[src/rtl/cat_rec_pkg.sv]
// cat_rec_pkg: shared constants and types for the cat recognizer APB slave.
//   - Register word addresses and the base of the memory window.
//   - ID register signature byte.
//   - APB slave FSM state encoding.
package cat_rec_pkg;

    localparam int ADDR_CTRL   = 0;
    localparam int ADDR_STATUS = 1;
    localparam int ADDR_RESULT = 2;
    localparam int ADDR_ID     = 3;
    localparam int MEM_BASE    = 4;

    localparam logic [7:0] ID_SIG = 8'hCA;

    typedef enum logic [1:0] {
        IDLE    = 2'd0,
        ACCESS  = 2'd1,
        RD_WAIT = 2'd2
    } apb_state_t;

endpackage

[src/rtl/cat_rec_rd_lat_cnt.sv]
// cat_rec_rd_lat_cnt: read-latency down-counter for the APB slave RD_WAIT state.
// Ports:
//   clk, rst : clock, synchronous active-high reset
//   load     : (re)load the counter with MEM_RD_LAT (issued with mem_re)
//   en       : count enable, high while the FSM sits in RD_WAIT
//   done     : completion strobe, high in the last RD_WAIT cycle, i.e. the
//              cycle in which memory read data is valid
module cat_rec_rd_lat_cnt #(
    parameter int MEM_RD_LAT = 2
) (
    input  logic clk,
    input  logic rst,
    input  logic load,
    input  logic en,
    output logic done
);

    logic [2:0] cnt_q, cnt_d;

    always_comb begin
        cnt_d = cnt_q;
        if (load) begin
            cnt_d = 3'(MEM_RD_LAT);
        end else if (en && cnt_q != 3'd0) begin
            cnt_d = cnt_q - 3'd1;
        end
    end

    // RD_WAIT starts with the full latency loaded, so the strobe lands
    // exactly MEM_RD_LAT cycles after the mem_re cycle.
    assign done = en && (cnt_q == 3'd1);

    always_ff @(posedge clk) begin
        if (rst) begin
            cnt_q <= '0;
        end else begin
            cnt_q <= cnt_d;
        end
    end

endmodule

[src/rtl/cat_rec_apb_slave.sv]
// cat_rec_apb_slave: APB slave front-end for the cat recognizer.
// Decodes APB into a control/status register bank (CTRL, STATUS, RESULT, ID)
// and a memory window starting at word 4, adds PREADY wait states for memory
// reads, and runs the start/done handshake with the recognition core.
// Ports:
//   clk, rst                          : clock, synchronous active-high reset
//   PSEL/PENABLE/PWRITE/PADDR/PWDATA  : APB request
//   PRDATA/PREADY/PSLVERR             : APB response (registered)
//   mem_we/mem_re/mem_addr/mem_wdata  : memory window port (addr = PADDR - 4)
//   mem_rdata                         : memory read data, MEM_RD_LAT after mem_re
//   core_start                        : one-cycle start pulse to the core
//   core_busy/core_done/core_result   : core status
//   CatRecOut                         : registered last result
// Optional feature macro: CAT_REC_PSLVERR_EN enables PSLVERR for unmapped
// addresses, RO-register writes, rejected STARTs and blocked memory writes.
module cat_rec_apb_slave
    import cat_rec_pkg::*;
#(
    parameter int AMBA_WORD        = 24,
    parameter int AMBA_ADDR_DEPTH  = 13,
    parameter int WEIGHT_PRECISION = 5,
    parameter int MEM_DEPTH        = 4096,
    parameter int MEM_RD_LAT       = 2
) (
    input  logic                       clk,
    input  logic                       rst,
    input  logic                       PSEL,
    input  logic                       PENABLE,
    input  logic                       PWRITE,
    input  logic [AMBA_ADDR_DEPTH-1:0] PADDR,
    input  logic [AMBA_WORD-1:0]       PWDATA,
    output logic [AMBA_WORD-1:0]       PRDATA,
    output logic                       PREADY,
    output logic                       PSLVERR,
    output logic                       mem_we,
    output logic                       mem_re,
    output logic [AMBA_ADDR_DEPTH-1:0] mem_addr,
    output logic [AMBA_WORD-1:0]       mem_wdata,
    input  logic [AMBA_WORD-1:0]       mem_rdata,
    output logic                       core_start,
    input  logic                       core_busy,
    input  logic                       core_done,
    input  logic                       core_result,
    output logic                       CatRecOut
);

`ifdef CAT_REC_PSLVERR_EN
    localparam logic ERR_EN = 1'b1;
`else
    localparam logic ERR_EN = 1'b0;
`endif

    apb_state_t                 state_q, state_d;
    logic                       pready_q, pready_d;
    logic                       pslverr_q, pslverr_d;
    logic [AMBA_WORD-1:0]       prdata_q, prdata_d;
    logic                       mem_we_q, mem_we_d;
    logic                       mem_re_q, mem_re_d;
    logic [AMBA_ADDR_DEPTH-1:0] mem_addr_q, mem_addr_d;
    logic [AMBA_WORD-1:0]       mem_wdata_q, mem_wdata_d;
    logic                       start_pend_q, start_pend_d;
    logic                       core_start_q, core_start_d;
    logic                       done_q, done_d;
    logic                       cat_rec_out_q, cat_rec_out_d;
    logic [7:0]                 run_cnt_q, run_cnt_d;

    logic                       err;
    logic                       clr_done;
    logic                       cnt_load, cnt_en, cnt_done;
    logic                       start_busy;

    // ---------------------------------------------------------------- decode
    logic [31:0] addr_ext;
    logic        is_ctrl, is_status, is_result, is_id, is_reg, is_mem;

    assign addr_ext  = 32'(PADDR);
    assign is_ctrl   = (addr_ext == 32'(ADDR_CTRL));
    assign is_status = (addr_ext == 32'(ADDR_STATUS));
    assign is_result = (addr_ext == 32'(ADDR_RESULT));
    assign is_id     = (addr_ext == 32'(ADDR_ID));
    assign is_reg    = (addr_ext <  32'(MEM_BASE));
    assign is_mem    = (addr_ext >= 32'(MEM_BASE)) &&
                       (addr_ext <  32'(MEM_BASE + MEM_DEPTH));

    // A START accepted in the previous cycle has not reached the core yet,
    // so core_busy alone would let a back-to-back START through twice.
    assign start_busy = core_busy | start_pend_q | core_start_q;

    logic [AMBA_WORD-1:0] reg_rdata;

    always_comb begin
        reg_rdata = '0;
        if (is_status) begin
            reg_rdata[2:0] = {cat_rec_out_q, done_q, core_busy};
        end else if (is_result) begin
            reg_rdata[8:0] = {run_cnt_q, cat_rec_out_q};
        end else if (is_id) begin
            reg_rdata[15:0] = {8'(WEIGHT_PRECISION), ID_SIG};
        end
    end

    // ------------------------------------------------------- read latency
    cat_rec_rd_lat_cnt #(
        .MEM_RD_LAT(MEM_RD_LAT)
    ) u_rd_lat_cnt (
        .clk (clk),
        .rst (rst),
        .load(cnt_load),
        .en  (cnt_en),
        .done(cnt_done)
    );

    // ------------------------------------------------------------ next state
    // The transfer is decoded in the setup phase (PSEL & !PENABLE) so that
    // the registered PREADY/PSLVERR/mem_we/mem_re are already high in the
    // first ACCESS cycle.
    always_comb begin
        state_d      = state_q;
        pready_d     = 1'b0;
        prdata_d     = '0;
        err          = 1'b0;
        mem_we_d     = 1'b0;
        mem_re_d     = 1'b0;
        mem_addr_d   = mem_addr_q;
        mem_wdata_d  = mem_wdata_q;
        start_pend_d = 1'b0;
        core_start_d = start_pend_q;
        clr_done     = 1'b0;
        cnt_load     = 1'b0;
        cnt_en       = 1'b0;

        case (state_q)
            IDLE: begin
                if (PSEL && !PENABLE) begin
                    state_d = ACCESS;
                    if (is_mem && !PWRITE) begin
                        mem_re_d   = 1'b1;
                        mem_addr_d = PADDR - AMBA_ADDR_DEPTH'(MEM_BASE);
                        cnt_load   = 1'b1;
                    end else begin
                        pready_d = 1'b1;
                        if (PWRITE) begin
                            if (is_mem) begin
                                if (core_busy) begin
                                    err = 1'b1;
                                end else begin
                                    mem_we_d    = 1'b1;
                                    mem_addr_d  = PADDR - AMBA_ADDR_DEPTH'(MEM_BASE);
                                    mem_wdata_d = PWDATA;
                                end
                            end else if (is_ctrl) begin
                                if (PWDATA[0]) begin
                                    if (start_busy) begin
                                        err = 1'b1;
                                    end else begin
                                        start_pend_d = 1'b1;
                                        clr_done     = 1'b1;
                                    end
                                end
                            end else begin
                                // RO register or unmapped address
                                err = 1'b1;
                            end
                        end else begin
                            prdata_d = reg_rdata;
                            err      = !is_reg;
                        end
                    end
                end
            end

            ACCESS: begin
                if (!PSEL) begin
                    state_d = IDLE;
                end else if (mem_re_q) begin
                    state_d = RD_WAIT;
                end else begin
                    state_d = IDLE;
                end
            end

            RD_WAIT: begin
                if (!PSEL) begin
                    state_d = IDLE;
                end else begin
                    cnt_en = 1'b1;
                    if (cnt_done) begin
                        pready_d = 1'b1;
                        prdata_d = mem_rdata;
                        state_d  = IDLE;
                    end
                end
            end

            default: state_d = IDLE;
        endcase

        pslverr_d = ERR_EN & err;
    end

    // Core status: a completion always sets DONE, even when a START clears
    // it in the same cycle.
    always_comb begin
        done_d        = done_q;
        cat_rec_out_d = cat_rec_out_q;
        run_cnt_d     = run_cnt_q;
        if (clr_done) begin
            done_d = 1'b0;
        end
        if (core_done) begin
            done_d        = 1'b1;
            cat_rec_out_d = core_result;
            run_cnt_d     = run_cnt_q + 8'd1;
        end
    end

    // ---------------------------------------------------------------- flops
    always_ff @(posedge clk) begin
        if (rst) begin
            state_q       <= IDLE;
            pready_q      <= 1'b0;
            pslverr_q     <= 1'b0;
            prdata_q      <= '0;
            mem_we_q      <= 1'b0;
            mem_re_q      <= 1'b0;
            mem_addr_q    <= '0;
            mem_wdata_q   <= '0;
            start_pend_q  <= 1'b0;
            core_start_q  <= 1'b0;
            done_q        <= 1'b0;
            cat_rec_out_q <= 1'b0;
            run_cnt_q     <= '0;
        end else begin
            state_q       <= state_d;
            pready_q      <= pready_d;
            pslverr_q     <= pslverr_d;
            prdata_q      <= prdata_d;
            mem_we_q      <= mem_we_d;
            mem_re_q      <= mem_re_d;
            mem_addr_q    <= mem_addr_d;
            mem_wdata_q   <= mem_wdata_d;
            start_pend_q  <= start_pend_d;
            core_start_q  <= core_start_d;
            done_q        <= done_d;
            cat_rec_out_q <= cat_rec_out_d;
            run_cnt_q     <= run_cnt_d;
        end
    end

    assign PRDATA     = prdata_q;
    assign PREADY     = pready_q;
    assign PSLVERR    = pslverr_q;
    assign mem_we     = mem_we_q;
    assign mem_re     = mem_re_q;
    assign mem_addr   = mem_addr_q;
    assign mem_wdata  = mem_wdata_q;
    assign core_start = core_start_q;
    assign CatRecOut  = cat_rec_out_q;

endmodule
[config.mk]
export PLATFORM = ihp-sg13g2
export DESIGN_NAME = cat_rec_apb_slave
export DESIGN_NICKNAME = d
export VERILOG_FILES = /design/src/rtl/cat_rec_pkg.sv /design/src/rtl/cat_rec_rd_lat_cnt.sv /design/src/rtl/cat_rec_apb_slave.sv
export SDC_FILE = /design/constraint.sdc
export NUM_CORES = 1
export LEC_CHECK = 0
export ABC_AREA = 1
export BUFFER_PORTS_ARGS = -buffer_cell sg13g2_buf_2
export CAP_MARGIN = 10
export CORE_MARGIN = 30
export CORE_UTILIZATION = 50
export DETAILED_ROUTE_END_ITERATION = 10
export PLACE_DENSITY = 0.8
export SLEW_MARGIN = 0
export SYNTH_ARGS = -nofsm -noshare
export SYNTH_HDL_FRONTEND = slang
export SYNTH_SLANG_ARGS = --single-unit
[constraint.sdc]
create_clock -name clk -period 1.72 [get_ports clk]
set_input_delay 0.086 -clock clk [delete_from_list [all_inputs] [get_ports clk]]
set_output_delay 0.086 -clock clk [all_outputs]
set_load 0.03 [all_outputs]
Yosys cells after proc, flatten, opt, wreduce, memory -nomap -nowiden
Index checks and enable logic that the tools add are counted.

Register bits after elaboration: 81. Bits of input ports: 69. Output and inout bits: 67. Word-level logic and storage cells: 99.

Add/subtract/negate cells: 3. $lt $le $gt $ge: 2. Equal/unequal tests: 9. Mux-type cells: 44. Bitwise logic cells: 8. Reduce and logical (&&, ||, !) cells: 19.

Operators with widths (count): two-way mux 13 bit (5); two-way mux 16 bit (3); two-way mux 24 bit (2); one-hot mux 24 bit (2 select lines) (1); logical NOT 32 bit (1); == test 13 x 2 -> 1 bit (second input constant) (2); two-way mux 1 bit (20); two-way mux 2 bit (8); == test 13 x 1 -> 1 bit (second input constant) (1); greater-or-equal comparator 13 x 3 -> 1 bit (second input constant) (1); less-than comparator 13 bit (second input constant) (1); subtractor 13 x 3 -> 13 bit (second input constant) (1); two-way mux 11 bit (1); two-way mux 9 bit (1); adder 8 x 1 -> 8 bit (second input constant) (1); nonzero test 2 bit (4); inverter 1 bit (6); one-hot mux 2 bit (3 select lines) (1); AND reduction 6 bit (1); OR reduction 6 bit (1); logical AND 1 bit (5); AND reduction 5 bit (1); == test 3 x 1 -> 1 bit (second input constant) (1); two-way mux 3 bit (1); 13 further kinds (15).

Longest topological paths before layout
Gate-level depths: netlist of the first run.

Depth after elaboration: 12. Depth in mapped cells: 10. Depth with buffers taken out: 10.

Modules after synthesis
From an unflattened synthesis of the first run, not the netlist that was laid out.

Cell total of the unflattened synthesis: 402. Area total of the unflattened synthesis: 7103.4 um^2.

By module, submodules not included: cat_rec_apb_slave (times used 1, cells an instance 380, area an instance 6791.3 um^2, seq. area each 3821.1 um^2); cat_rec_rd_lat_cnt (times used 1, cells an instance 22, area an instance 312.1 um^2, seq. area each 147.0 um^2).

Worst setup path before layout of the first run
OpenSTA, ideal clock, no wires.

Kind: input to register. Start: input port PADDR[2]. End: register mem_wdata_q[0], in the netlist mem_wdata[0]. Setup time: 0.121 ns. Arrival time: 1.185 ns. Required time: 1.599 ns. Setup slack: 0.414 ns. Stages on the path: 10. Buffers on the path: 2. Path through: nor2_2 > nand3_1 > nor3_2 > nand2_2 > xnor2_1 > and2_1 > buf_4 > buf_8 > nor2_2 > nor2_1.

Longest elaborated chain between the ends: 5. Elaborated cells on any way between the ends: 6. Classes of those cells: order compare: 2; bitwise: 1; reduce/logical: 3.

RTL lines: start, declared (line cat_rec_apb_slave.sv:30) `input logic [AMBA_ADDR_DEPTH-1:0] PADDR,`; greater-or-equal comparator 13 x 3 -> 1 bit / less-than comparator 13 bit (equally long branches) (line cat_rec_apb_slave.sv:82, cat_rec_apb_slave.sv:83); logical AND 1 bit * (line cat_rec_apb_slave.sv:82) `assign is_mem = (addr_ext >= 32'(MEM_BASE)) &&`; logical AND 1 bit (line cat_rec_apb_slave.sv:136) `if (is_mem && !PWRITE) begin`; inverter 1 bit (no source line); AND reduction 6 bit (no source line) *; end signal, assigned (line cat_rec_apb_slave.sv:241) `mem_wdata_q <= mem_wdata_d;`; end, declared (line cat_rec_apb_slave.sv:60) `logic [AMBA_WORD-1:0] mem_wdata_q, mem_wdata_d;`.

Mark *: on every way between the ends. The rest lies on a longest branch, timed or not. A chain may end at the register's enable or synchronous reset.

Final worst setup path of the first run
Start: register state_q[0]. End: register prdata_q[10], in the netlist PRDATA[10].

Longest elaborated chain between the ends: 6. Elaborated cells on any way between the ends: 7. Classes of those cells: eq/ne: 1; mux: 4; reduce/logical: 2.

RTL lines: start, declared (line cat_rec_apb_slave.sv:53) `apb_state_t state_q, state_d;`; start signal, assigned (line cat_rec_apb_slave.sv:234) `state_q <= state_d;`; == test 2 bit (line cat_rec_apb_slave.sv:132) `case (state_q)`; two-way mux 1 bit (line cat_rec_apb_slave.sv:132); logical AND 1 bit (line cat_rec_rd_lat_cnt.sv:31) `assign done = en && (cnt_q == 3'd1);`; two-way mux 24 bit (line cat_rec_apb_slave.sv:187) `if (cnt_done) begin`; two-way mux 24 bit (line cat_rec_apb_slave.sv:183) `if (!PSEL) begin`; one-hot mux 24 bit (2 select lines) * (line cat_rec_apb_slave.sv:132); end signal, assigned (line cat_rec_apb_slave.sv:237) `prdata_q <= prdata_d;`; end, declared (line cat_rec_apb_slave.sv:56) `logic [AMBA_WORD-1:0] prdata_q, prdata_d;`.

Marked as above.

==> results.py, run 1 <==
metrics = {
    "status": {
        "status": "finished, violations left",
        "violations": "max-fanout violations",
    },
    "timing": {
        "fmax_ghz": 0.651,
        "period_minus_slack_ns": 1.54,
        "finalSetupViolations": 0,
        "skew_ns": 0.00193,
        "slew_violations": 0,
        "worst_slew_pin_slew_ns": 0.311,
        "fanout_violations": 1,
        "max_slew_margin_pct": 87.6,
        "hold_violations": 0,
        "fin_tns_setup_ns": 0,
        "rsz0062_at_grt": "false",
        "fin_ws_ns": 0.183,
        "finalCritPeriodShare_pct": 89.4,
    },
    "floorplan": {
        "start_util_pct": 51.3,
        "rows": 30,
        "core_area_um2": 13100,
        "taps": 0,
        "die_y_um": 176,
        "die_area_um2": 30900,
        "die_w_um": 176,
        "pin_count": 136,
    },
    "clocking": {
        "numCtsBuffers": 17,
        "cts_tree": "done",
        "clk_path_buf_depth": 2,
        "cts_sinks": 81,
        "clock-root-buffer": "buf_4",
        "cts_max_level": 4,
        "clock_latency_ns": 0.33,
        "ctsResizeCount": 0,
        "clk_pin_slew_worst_paths_ns": 0.03,
    },
    "placement": {
        "place_ws_ns": 0.274,
        "place_congestion": 0.571,
        "place_hpwl_um": 13300,
        "port-buffer-count": 134,
    },
    "global_route": {
        "grt_pass1_vias": 3545,
        "grt_max_degree": 17,
        "grt_antenna_before_repair": 0,
        "grt_pass1_wl_um": 26100,
        "track_usage_pct": 7.73,
        "grt_overflow_total": 0,
    },
    "synth": {
        "yosys_warnings": 1,
        "synth.avg_cell_area_um2": 17.1,
        "synth-seq-cells": 81,
        "ys_seq_area_share_pct": 59.2,
        "synth_cell_type_count": 28,
        "synth_flop_cell": "dfrbpq_1",
        "netlist_instances": 393,
        "syn_area_um2": 6710,
    },
    "critical_path": {
        "crit_required_ns": 1.94,
        "rrSetupSlack_ns": 0.18,
        "r2r_end": "PRDATA[10]",
        "startpoint": "state_q[0]",
        "criticalPathCategory": "reg2reg",
        "r2r_cells": 10,
        "crit_path_end_kind": "flop",
        "startpoint_type": "flop",
        "worstSetupEndpoint": "PRDATA[10]",
        "r2r-start": "state_q[0]",
        "crit_path_max_fanout": 8,
        "cp.arrival_ns": 1.76,
    },
    "drt": {
        "dr.pass1.iters": 4,
        "drtAntennaViolNets": 0,
        "vias_per_cell": 4.97,
        "routed_wl_um": 17800,
        "wl_metal4_um": 342,
        "drtIter0Drc": 215,
        "avgRoutedWirePerCell_um": 25.3,
        "via_count": 3491,
        "drc": 0,
        "metal2_length_um": 10300,
        "dr_wl_metal3_um": 7150,
    },
    "hold_path": {
        "worstHoldPathType": "in2reg",
        "hold_start": "mem_rdata[0]",
        "hold_depth": 5,
    },
    "power_and_ir_drop": {
        "power.density_nw_per_um2": 424,
        "leakage_nw": 275,
        "irDropWorstVdd_v": 0.00824,
    },
    "run": {
        "maxCapViolCount": 0,
    },
    "layout": {
        "layout_common_cells": "buf_2 (135), dfrbpq_1 (81), tiehi (81)",
        "area_growth_pct": 46.3,
        "num_antenna_cells": 0,
        "drive_gt1_share_pct": 25.2,
        "nNetsFinal": 758,
        "final_common_cell": "buf_2",
    },
}
## report_power, final
| group | total, mW | switching (mW) | internal (mW) |
|---|---|---|---|
| registers | 2.60 | 0.0131 | 2.59 |
| logic | 0.312 | 0.157 | 0.154 |
| clock network | 1.25 | 0.521 | 0.727 |
| total | 4.16 | 0.691 | 3.47 |
## worst max-delay path: stages (launching register included)
cell and delay [ns]:
dfrbpq_1 0.20, nor2_1 0.07, nand3_1 0.09, buf_4 0.10, inv_1 0.04, nand2_1 0.11
nor2_1 0.08, nor2b_2 0.20, nand2_1 0.09, a21oi_1 0.07, dlygate4sd3_1 0.37
## layout make-up
class / count / area (um2)
flip-flops and latches: 81 / 3970
fillers: 570 / 3250
multi-input cells: 265 / 2360
repair buffers: 215 / 2270
tie cells: 82 / 595
clock buffers: 17 / 392
inverters: 27 / 147
clock inverters: 15 / 81.6
## cells by family after synthesis
kind of cell              count (synthesis)  synth area share (%)
other                                     2                 0.216
DFF                                      81                  59.2
buffers and inverters                    45                  5.36
xor gates and xnor gates                  8                  1.73
and+or+nand+nor                         209                  27.0
AOI/OAI and AO/OA                        48                  6.52
## synthesized netlist by cell type (11+ instances only)
cell       n  area share (%)
dfrbpq_1  81              59
nor2_1    74             8.0
nand2_1   38             4.1
o21ai_1   30             4.1
inv_1     27             2.2
nor2_2    20             3.2
nand3_1   19             2.6
a21oi_1   17             2.3
and3_1    15             2.8
nor3_1    13             1.8
nor2b_1   12             1.6
buf_1     11             1.2
## metrics by stage
stage	instance area (um2)	std cells	utilization (%)	power, mW	hold slack [ns]
finish	9810	702	75.1	4.16	0.0271
global route	9810	702	75.1	4.28	0.0159
CTS	9790	699	74.9	4.17	0.0136
detailed placement	8500	617	65.0	2.86	0.248
global placement	8500	617	65.0	2.85	0.248
floorplan	7290	473	-	2.75	0.158
## worst min path at each step
stage | slack (ns) | to
5_1_grt | 0.02 | mem_addr[2]
6_report | 0.03 | PRDATA[0]
3_5_place_dp | 0.25 | PRDATA[16]
4_1_cts | 0.01 | PRDATA[0]
3_3_place_gp | 0.25 | PRDATA[9]
2_1_floorplan | 0.16 | CatRecOut
## metal layers
metal | track usage, % | up-vias | share of wire, %
Metal3 | 11.1 | 58 | 40
Metal1 | - | 1855 | -
Metal5 | 0 | - | 0
Metal4 | 0 | 0 | 1.9
Metal2 | 21.0 | 1578 | 58
## registers in the layout, indices dropped and copies added (netlist names)
name                count
u_rd_lat_cnt.cnt_q      3
core_start              1
core_start_d            1
done_q                  1
mem_re                  1
PREADY                  1
CatRecOut               1
state_q                 2
mem_wdata              24
PRDATA                 24
mem_addr               13
mem_we                  1
run_cnt_q               8
## timing repair
action | in CTS | in global routing
setup buffers | 0 | 3
hold buffers | 50 | 0
hold endpoints to repair | 50 | 0
endpoints found under the setup margin | 0 | 1
No activity file was read; power rests on OpenSTA's default activity.
==> inputs of run 2 (changes only) <==
--- a/config.mk
+++ b/config.mk
@@ -9,9 +9,9 @@
 export BUFFER_PORTS_ARGS = -buffer_cell sg13g2_buf_2
 export CAP_MARGIN = 10
 export CORE_MARGIN = 30
-export CORE_UTILIZATION = 50
+export CORE_UTILIZATION = 45
 export DETAILED_ROUTE_END_ITERATION = 10
-export PLACE_DENSITY = 0.8
+export PLACE_DENSITY = 0.73
 export SLEW_MARGIN = 0
 export SYNTH_ARGS = -nofsm -noshare
 export SYNTH_HDL_FRONTEND = slang
==> results.py, run 2 (synthesis results as in run 1) <==
metrics = {
    "power_and_ir_drop": {
        "finalPower_mw": 4.15,
        "leakage_nw": 369,
        "irDropWorstVdd_v": 0.00893,
        "power.density_nw_per_um2": 423,
    },
    "layout": {
        "layout_common_cells": "buf_2 (135), dfrbpq_1 (81), tiehi (81)",
        "final_common_cell": "buf_2",
        "nFillCells": 735,
        "drive_gt1_share_pct": 25.3,
        "nNetsFinal": 756,
        "area_growth_pct": 46.3,
        "postLayoutCellArea_um2": 9810,
        "num_antenna_cells": 0,
    },
    "timing": {
        "fmax_ghz": 0.620,
        "fanout_violations": 1,
        "finalSetupViolations": 0,
        "slew_violations": 0,
        "finalCritPeriodShare_pct": 93.8,
        "rsz0062_at_grt": "false",
        "fin_tns_setup_ns": 0,
        "skew_ns": 0.00312,
        "worst_slew_pin_slew_ns": 0.244,
        "hold_violations": 0,
        "period_minus_slack_ns": 1.61,
        "max_slew_margin_pct": 90.3,
    },
    "critical_path": {
        "r2r_end": "PRDATA[10]",
        "criticalPathCategory": "reg2reg",
        "startpoint": "state_q[0]",
        "crit_path_end_kind": "flop",
        "startpoint_type": "flop",
        "worstSetupEndpoint": "PRDATA[10]",
        "crit_required_ns": 1.94,
        "r2r_cells": 9,
        "crit_path_max_fanout": 8,
        "cp.arrival_ns": 1.83,
        "rrSetupSlack_ns": 0.11,
        "r2r-start": "state_q[0]",
    },
    "floorplan": {
        "die_y_um": 182,
        "die_area_um2": 33200,
        "pin_count": 136,
        "rows": 32,
        "core_area_um2": 14700,
        "start_util_pct": 45.7,
        "die_w_um": 182,
        "taps": 0,
    },
    "drt": {
        "vias_per_cell": 4.93,
        "drtAntennaViolNets": 0,
        "routed_wl_um": 17400,
        "metal2_length_um": 9730,
        "dr.pass1.iters": 4,
        "avgRoutedWirePerCell_um": 24.8,
        "via_count": 3454,
        "drtIter0Drc": 224,
        "dr_wl_metal3_um": 7200,
        "wl_metal4_um": 456,
        "drc": 0,
    },
    "clocking": {
        "numCtsBuffers": 17,
        "clk_path_buf_depth": 2,
        "cts_max_level": 4,
        "clock_latency_ns": 0.33,
        "cts_tree": "done",
        "clock-root-buffer": "buf_4",
        "postCtsSetupRepairBufs": 0,
        "clk_pin_slew_worst_paths_ns": 0.04,
        "cts_sinks": 81,
    },
    "global_route": {
        "track_usage_pct": 7.06,
        "grt_max_degree": 17,
        "grt_pass1_vias": 3623,
        "grt_pass1_wl_um": 26100,
        "grt_overflow_total": 0,
        "grt_antenna_before_repair": 0,
    },
    "status": {
        "status": "finished, violations left",
        "violations": "max-fanout violations",
    },
    "placement": {
        "place_congestion": 0.585,
        "place_hpwl_um": 13200,
        "port-buffer-count": 134,
        "placed_cell_area_um2": 8500,
    },
    "run": {
        "maxCapViolCount": 0,
    },
    "hold_path": {
        "worstHoldPathType": "in2reg",
    },
}
==> run 2: changes by cell type in the layout (fill, tap and decap cells not counted) <==
cell	delta
nor3_2	+1
buf_1	-2
dlygate4sd3_1	+1
buf_4	-1
nor3_1	-1
==> run 2: area by class of cell <==
class	instances	area, um2	area share, %
clock buffers	17	392	4.00
clock inverters	15	81.6	0.832
inverters	27	147	1.50
multi-input cells	265	2370	24.2
flip-flops and latches	81	3970	40.5
tie cells	82	595	6.07
repair buffers	213	2250	23.0
==> run 2: per-layer routing <==
| metal | global-route usage, % | part of all wire [%] | vias to the layer above |
|---|---|---|---|
| Metal3 | 10.7 | 41 | 75 |
| Metal4 | 0.305 | 2.6 | 0 |
| Metal1 | - | - | 1849 |
| Metal2 | 18.0 | 56 | 1530 |
| Metal5 | 0 | 0 | - |
==> run 2: where the power goes <==
group / switching [mW] / total (mW) / internal (mW)
clock network: 0.515 / 1.24 / 0.727
registers: 0.0138 / 2.60 / 2.59
logic: 0.156 / 0.310 / 0.154
==> run 2: worst min path at each step <==
stage                   from             to  slack, ns  cells past startpoint
2_1_floorplan      core_done      CatRecOut       0.16                      1
3_3_place_gp             rst   run_cnt_q[7]       0.24                      2
3_5_place_dp   mem_rdata[18]     PRDATA[18]       0.25                      2
4_1_cts           PWDATA[12]  mem_wdata[12]      0.002                      3
5_1_grt             PADDR[2]    mem_addr[2]       0.01                      4
6_report          PWDATA[12]  mem_wdata[12]       0.01                      3
==> run 2: timing repair <==
action / in CTS / in global routing
gates resized for setup: 0 / 1
hold endpoints to repair: 52 / 0
hold buffers: 51 / 0
endpoints found under the setup margin: 0 / 1
==> run 2: critical path, cell delays in order (launching register included) <==
cell           delay, ns
dfrbpq_1            0.21
nor2_1              0.06
nand3_1             0.18
inv_1               0.08
nand2_1             0.13
nor2_1              0.08
nor2b_2             0.20
nand2_1             0.10
a21oi_1             0.08
dlygate4sd3_1       0.38
==> run 2: per-stage QoR <==
stage,instances,setup slack (ns),utilization [%],hold slack [ns]
floorplan,473,0.414,-,0.158
global placement,617,0.243,57.8,0.237
detailed placement,617,0.166,57.8,0.247
CTS,700,0.132,66.7,0.00236
global route,700,0.00515,66.8,0.0121
finish,700,0.106,66.8,0.0105
==> inputs of run 3 (changes only) <==
--- a/config.mk
+++ b/config.mk
@@ -9,9 +9,9 @@
 export BUFFER_PORTS_ARGS = -buffer_cell sg13g2_buf_2
 export CAP_MARGIN = 10
 export CORE_MARGIN = 30
-export CORE_UTILIZATION = 45
+export CORE_UTILIZATION = 26
 export DETAILED_ROUTE_END_ITERATION = 10
-export PLACE_DENSITY = 0.73
+export PLACE_DENSITY = 0.46
 export SLEW_MARGIN = 0
 export SYNTH_ARGS = -nofsm -noshare
 export SYNTH_HDL_FRONTEND = slang
==> results.py, run 3 (synthesis results as in run 1) <==
metrics = {
    "placement": {
        "place_ws_ns": 0.134,
        "place_congestion": 0.556,
        "placed_cells_incl_taps": 618,
        "place_hpwl_um": 14100,
        "port-buffer-count": 134,
    },
    "timing": {
        "worst_slew_pin_slew_ns": 0.244,
        "fin_tns_setup_ns": 0,
        "finalCritPeriodShare_pct": 82.3,
        "slew_violations": 0,
        "max_slew_margin_pct": 90.3,
        "hold_violations": 0,
        "fin_ws_ns": 0.305,
        "fmax_ghz": 0.707,
        "fanout_violations": 1,
        "finalSetupViolations": 0,
        "skew_ns": 0.00430,
        "rsz0062_at_grt": "false",
        "period_minus_slack_ns": 1.41,
    },
    "drt": {
        "dr.pass1.iters": 4,
        "via_count": 3267,
        "vias_per_cell": 4.70,
        "wl_metal4_um": 145,
        "drc": 0,
        "dr_wl_metal3_um": 7830,
        "drtAntennaViolNets": 0,
        "routed_wl_um": 17300,
        "drtIter0Drc": 125,
        "avgRoutedWirePerCell_um": 24.9,
        "metal2_length_um": 9350,
    },
    "critical_path": {
        "cp_slowest_cell": "and2_1",
        "crit_path_max_incr_delay_ns": 0.28,
        "crit_path_max_fanout": 8,
        "cp.arrival_ns": 1.58,
        "startpoint_type": "flop",
        "r2r_cells": 7,
        "criticalPathCategory": "reg2reg",
        "crit_chain": "nor2_1, nand3_1, nor3_1, and2_1, buf_2, nor2_2, nor2_1",
        "crit_family": "simple AND/OR/NAND/NOR gates",
        "crit_required_ns": 1.89,
        "cp.depth": 7,
        "crit_path_end_kind": "flop",
        "crit_top_cell": "nor2_1",
        "cp.buffers_inverters": 1,
    },
    "global_route": {
        "track_usage_pct": 4.78,
        "use_metal4_pct": 0,
        "grt.busiest_layer": "Metal2",
        "grt_overflow_total": 0,
        "grt_pass1_vias": 3489,
        "grt_antenna_before_repair": 0,
        "grt_max_degree": 17,
        "grt_pass1_wl_um": 25000,
        "use_metal2_pct": 11.4,
        "grt.metal3_usage_pct": 8.03,
    },
    "clocking": {
        "hold_buffers": 44,
        "cts_tree": "done",
        "clock_latency_ns": 0.30,
        "clock-root-buffer": "buf_8",
        "postCtsSetupRepairBufs": 0,
        "clk_pin_slew_worst_paths_ns": 0.03,
        "ctsResizeCount": 0,
        "numCtsBuffers": 17,
        "cts_max_level": 4,
        "clk_path_buf_depth": 2,
        "cts_sinks": 81,
    },
    "layout": {
        "layout_common_cells": "buf_2 (137), dfrbpq_1 (81), tiehi (81)",
        "drive_gt1_share_pct": 25.6,
        "layoutNonFillerInstCount": 695,
        "num_antenna_cells": 0,
        "nNetsFinal": 751,
        "final_common_cell": "buf_2",
        "area_growth_pct": 50.2,
    },
    "floorplan": {
        "die_w_um": 221,
        "die_y_um": 221,
        "start_util_pct": 26.3,
        "rows": 42,
        "taps": 0,
        "die_area_um2": 48700,
        "core_area_um2": 25500,
        "pin_count": 136,
    },
    "hold_path": {
        "worstHoldPathType": "in2reg",
        "hold_depth": 3,
    },
    "status": {
        "violations": "max-fanout violations",
        "status": "finished, violations left",
    },
    "power_and_ir_drop": {
        "power.density_nw_per_um2": 492,
        "leakage_nw": 1020,
        "irDropWorstVdd_v": 0.00777,
        "finalPower_mw": 4.95,
    },
    "run": {
        "maxCapViolCount": 0,
    },
}
-- run 3: changes by cell type in the layout (fill, tap and decap cells not counted) --
cell / previous run / this run
nor3_2: 2 / 1
buf_8: 16 / 1
buf_4: 1 / 0
buf_2: 135 / 137
nor3_1: 12 / 13
buf_16: 0 / 16
dlygate4sd3_1: 51 / 45
buf_1: 27 / 26
-- run 3: worst register-to-register path: stages (launching register included) --
cell	delay (ns)
dfrbpq_1	0.20
nor2_1	0.06
nand3_1	0.20
nor3_1	0.21
and2_1	0.28
buf_2	0.22
nor2_2	0.06
nor2_1	0.07
-- run 3: area by class of cell --
type | instances | area [um2]
sequential | 81 | 3970
fill | 1632 | 15400
tie | 82 | 595
multi-input combinational | 265 | 2360
clock buffer | 17 | 749
clock inverter | 15 | 81.6
timing repair buffer | 208 | 2170
inverter | 27 | 147
-- run 3: stage by stage --
stage	hold WS [ns]	instance area, um2	util (%)
3_3_place_gp	0.249	8510	33.4
4_1_cts	0.00115	10100	39.5
2_1_floorplan	0.158	7290	-
3_5_place_dp	0.248	8510	33.4
5_1_grt	0.00547	10100	39.6
6_report	0.0123	10100	39.6
-- run 3: where the power goes --
group / internal, mW / total [mW] / switching (mW)
combinational: 0.148 / 0.300 / 0.152
sequential: 2.59 / 2.60 / 0.0128
clock: 1.42 / 2.05 / 0.633
-- run 3: worst paths after layout --
path,endpoint,slack (ns),startpoint
min reg2reg,core_start,0.28,core_start_d
max reg2reg,mem_wdata[22],0.31,state_q[0]
max,mem_wdata[22],0.31,state_q[0]
min,mem_wdata[13],0.01,PWDATA[13]
-- run 3: metal layers --
metal	vias up	share of wire (%)
Metal5	-	0.0058
Metal4	2	0.84
Metal3	30	45
Metal2	1391	54
Metal1	1844	-
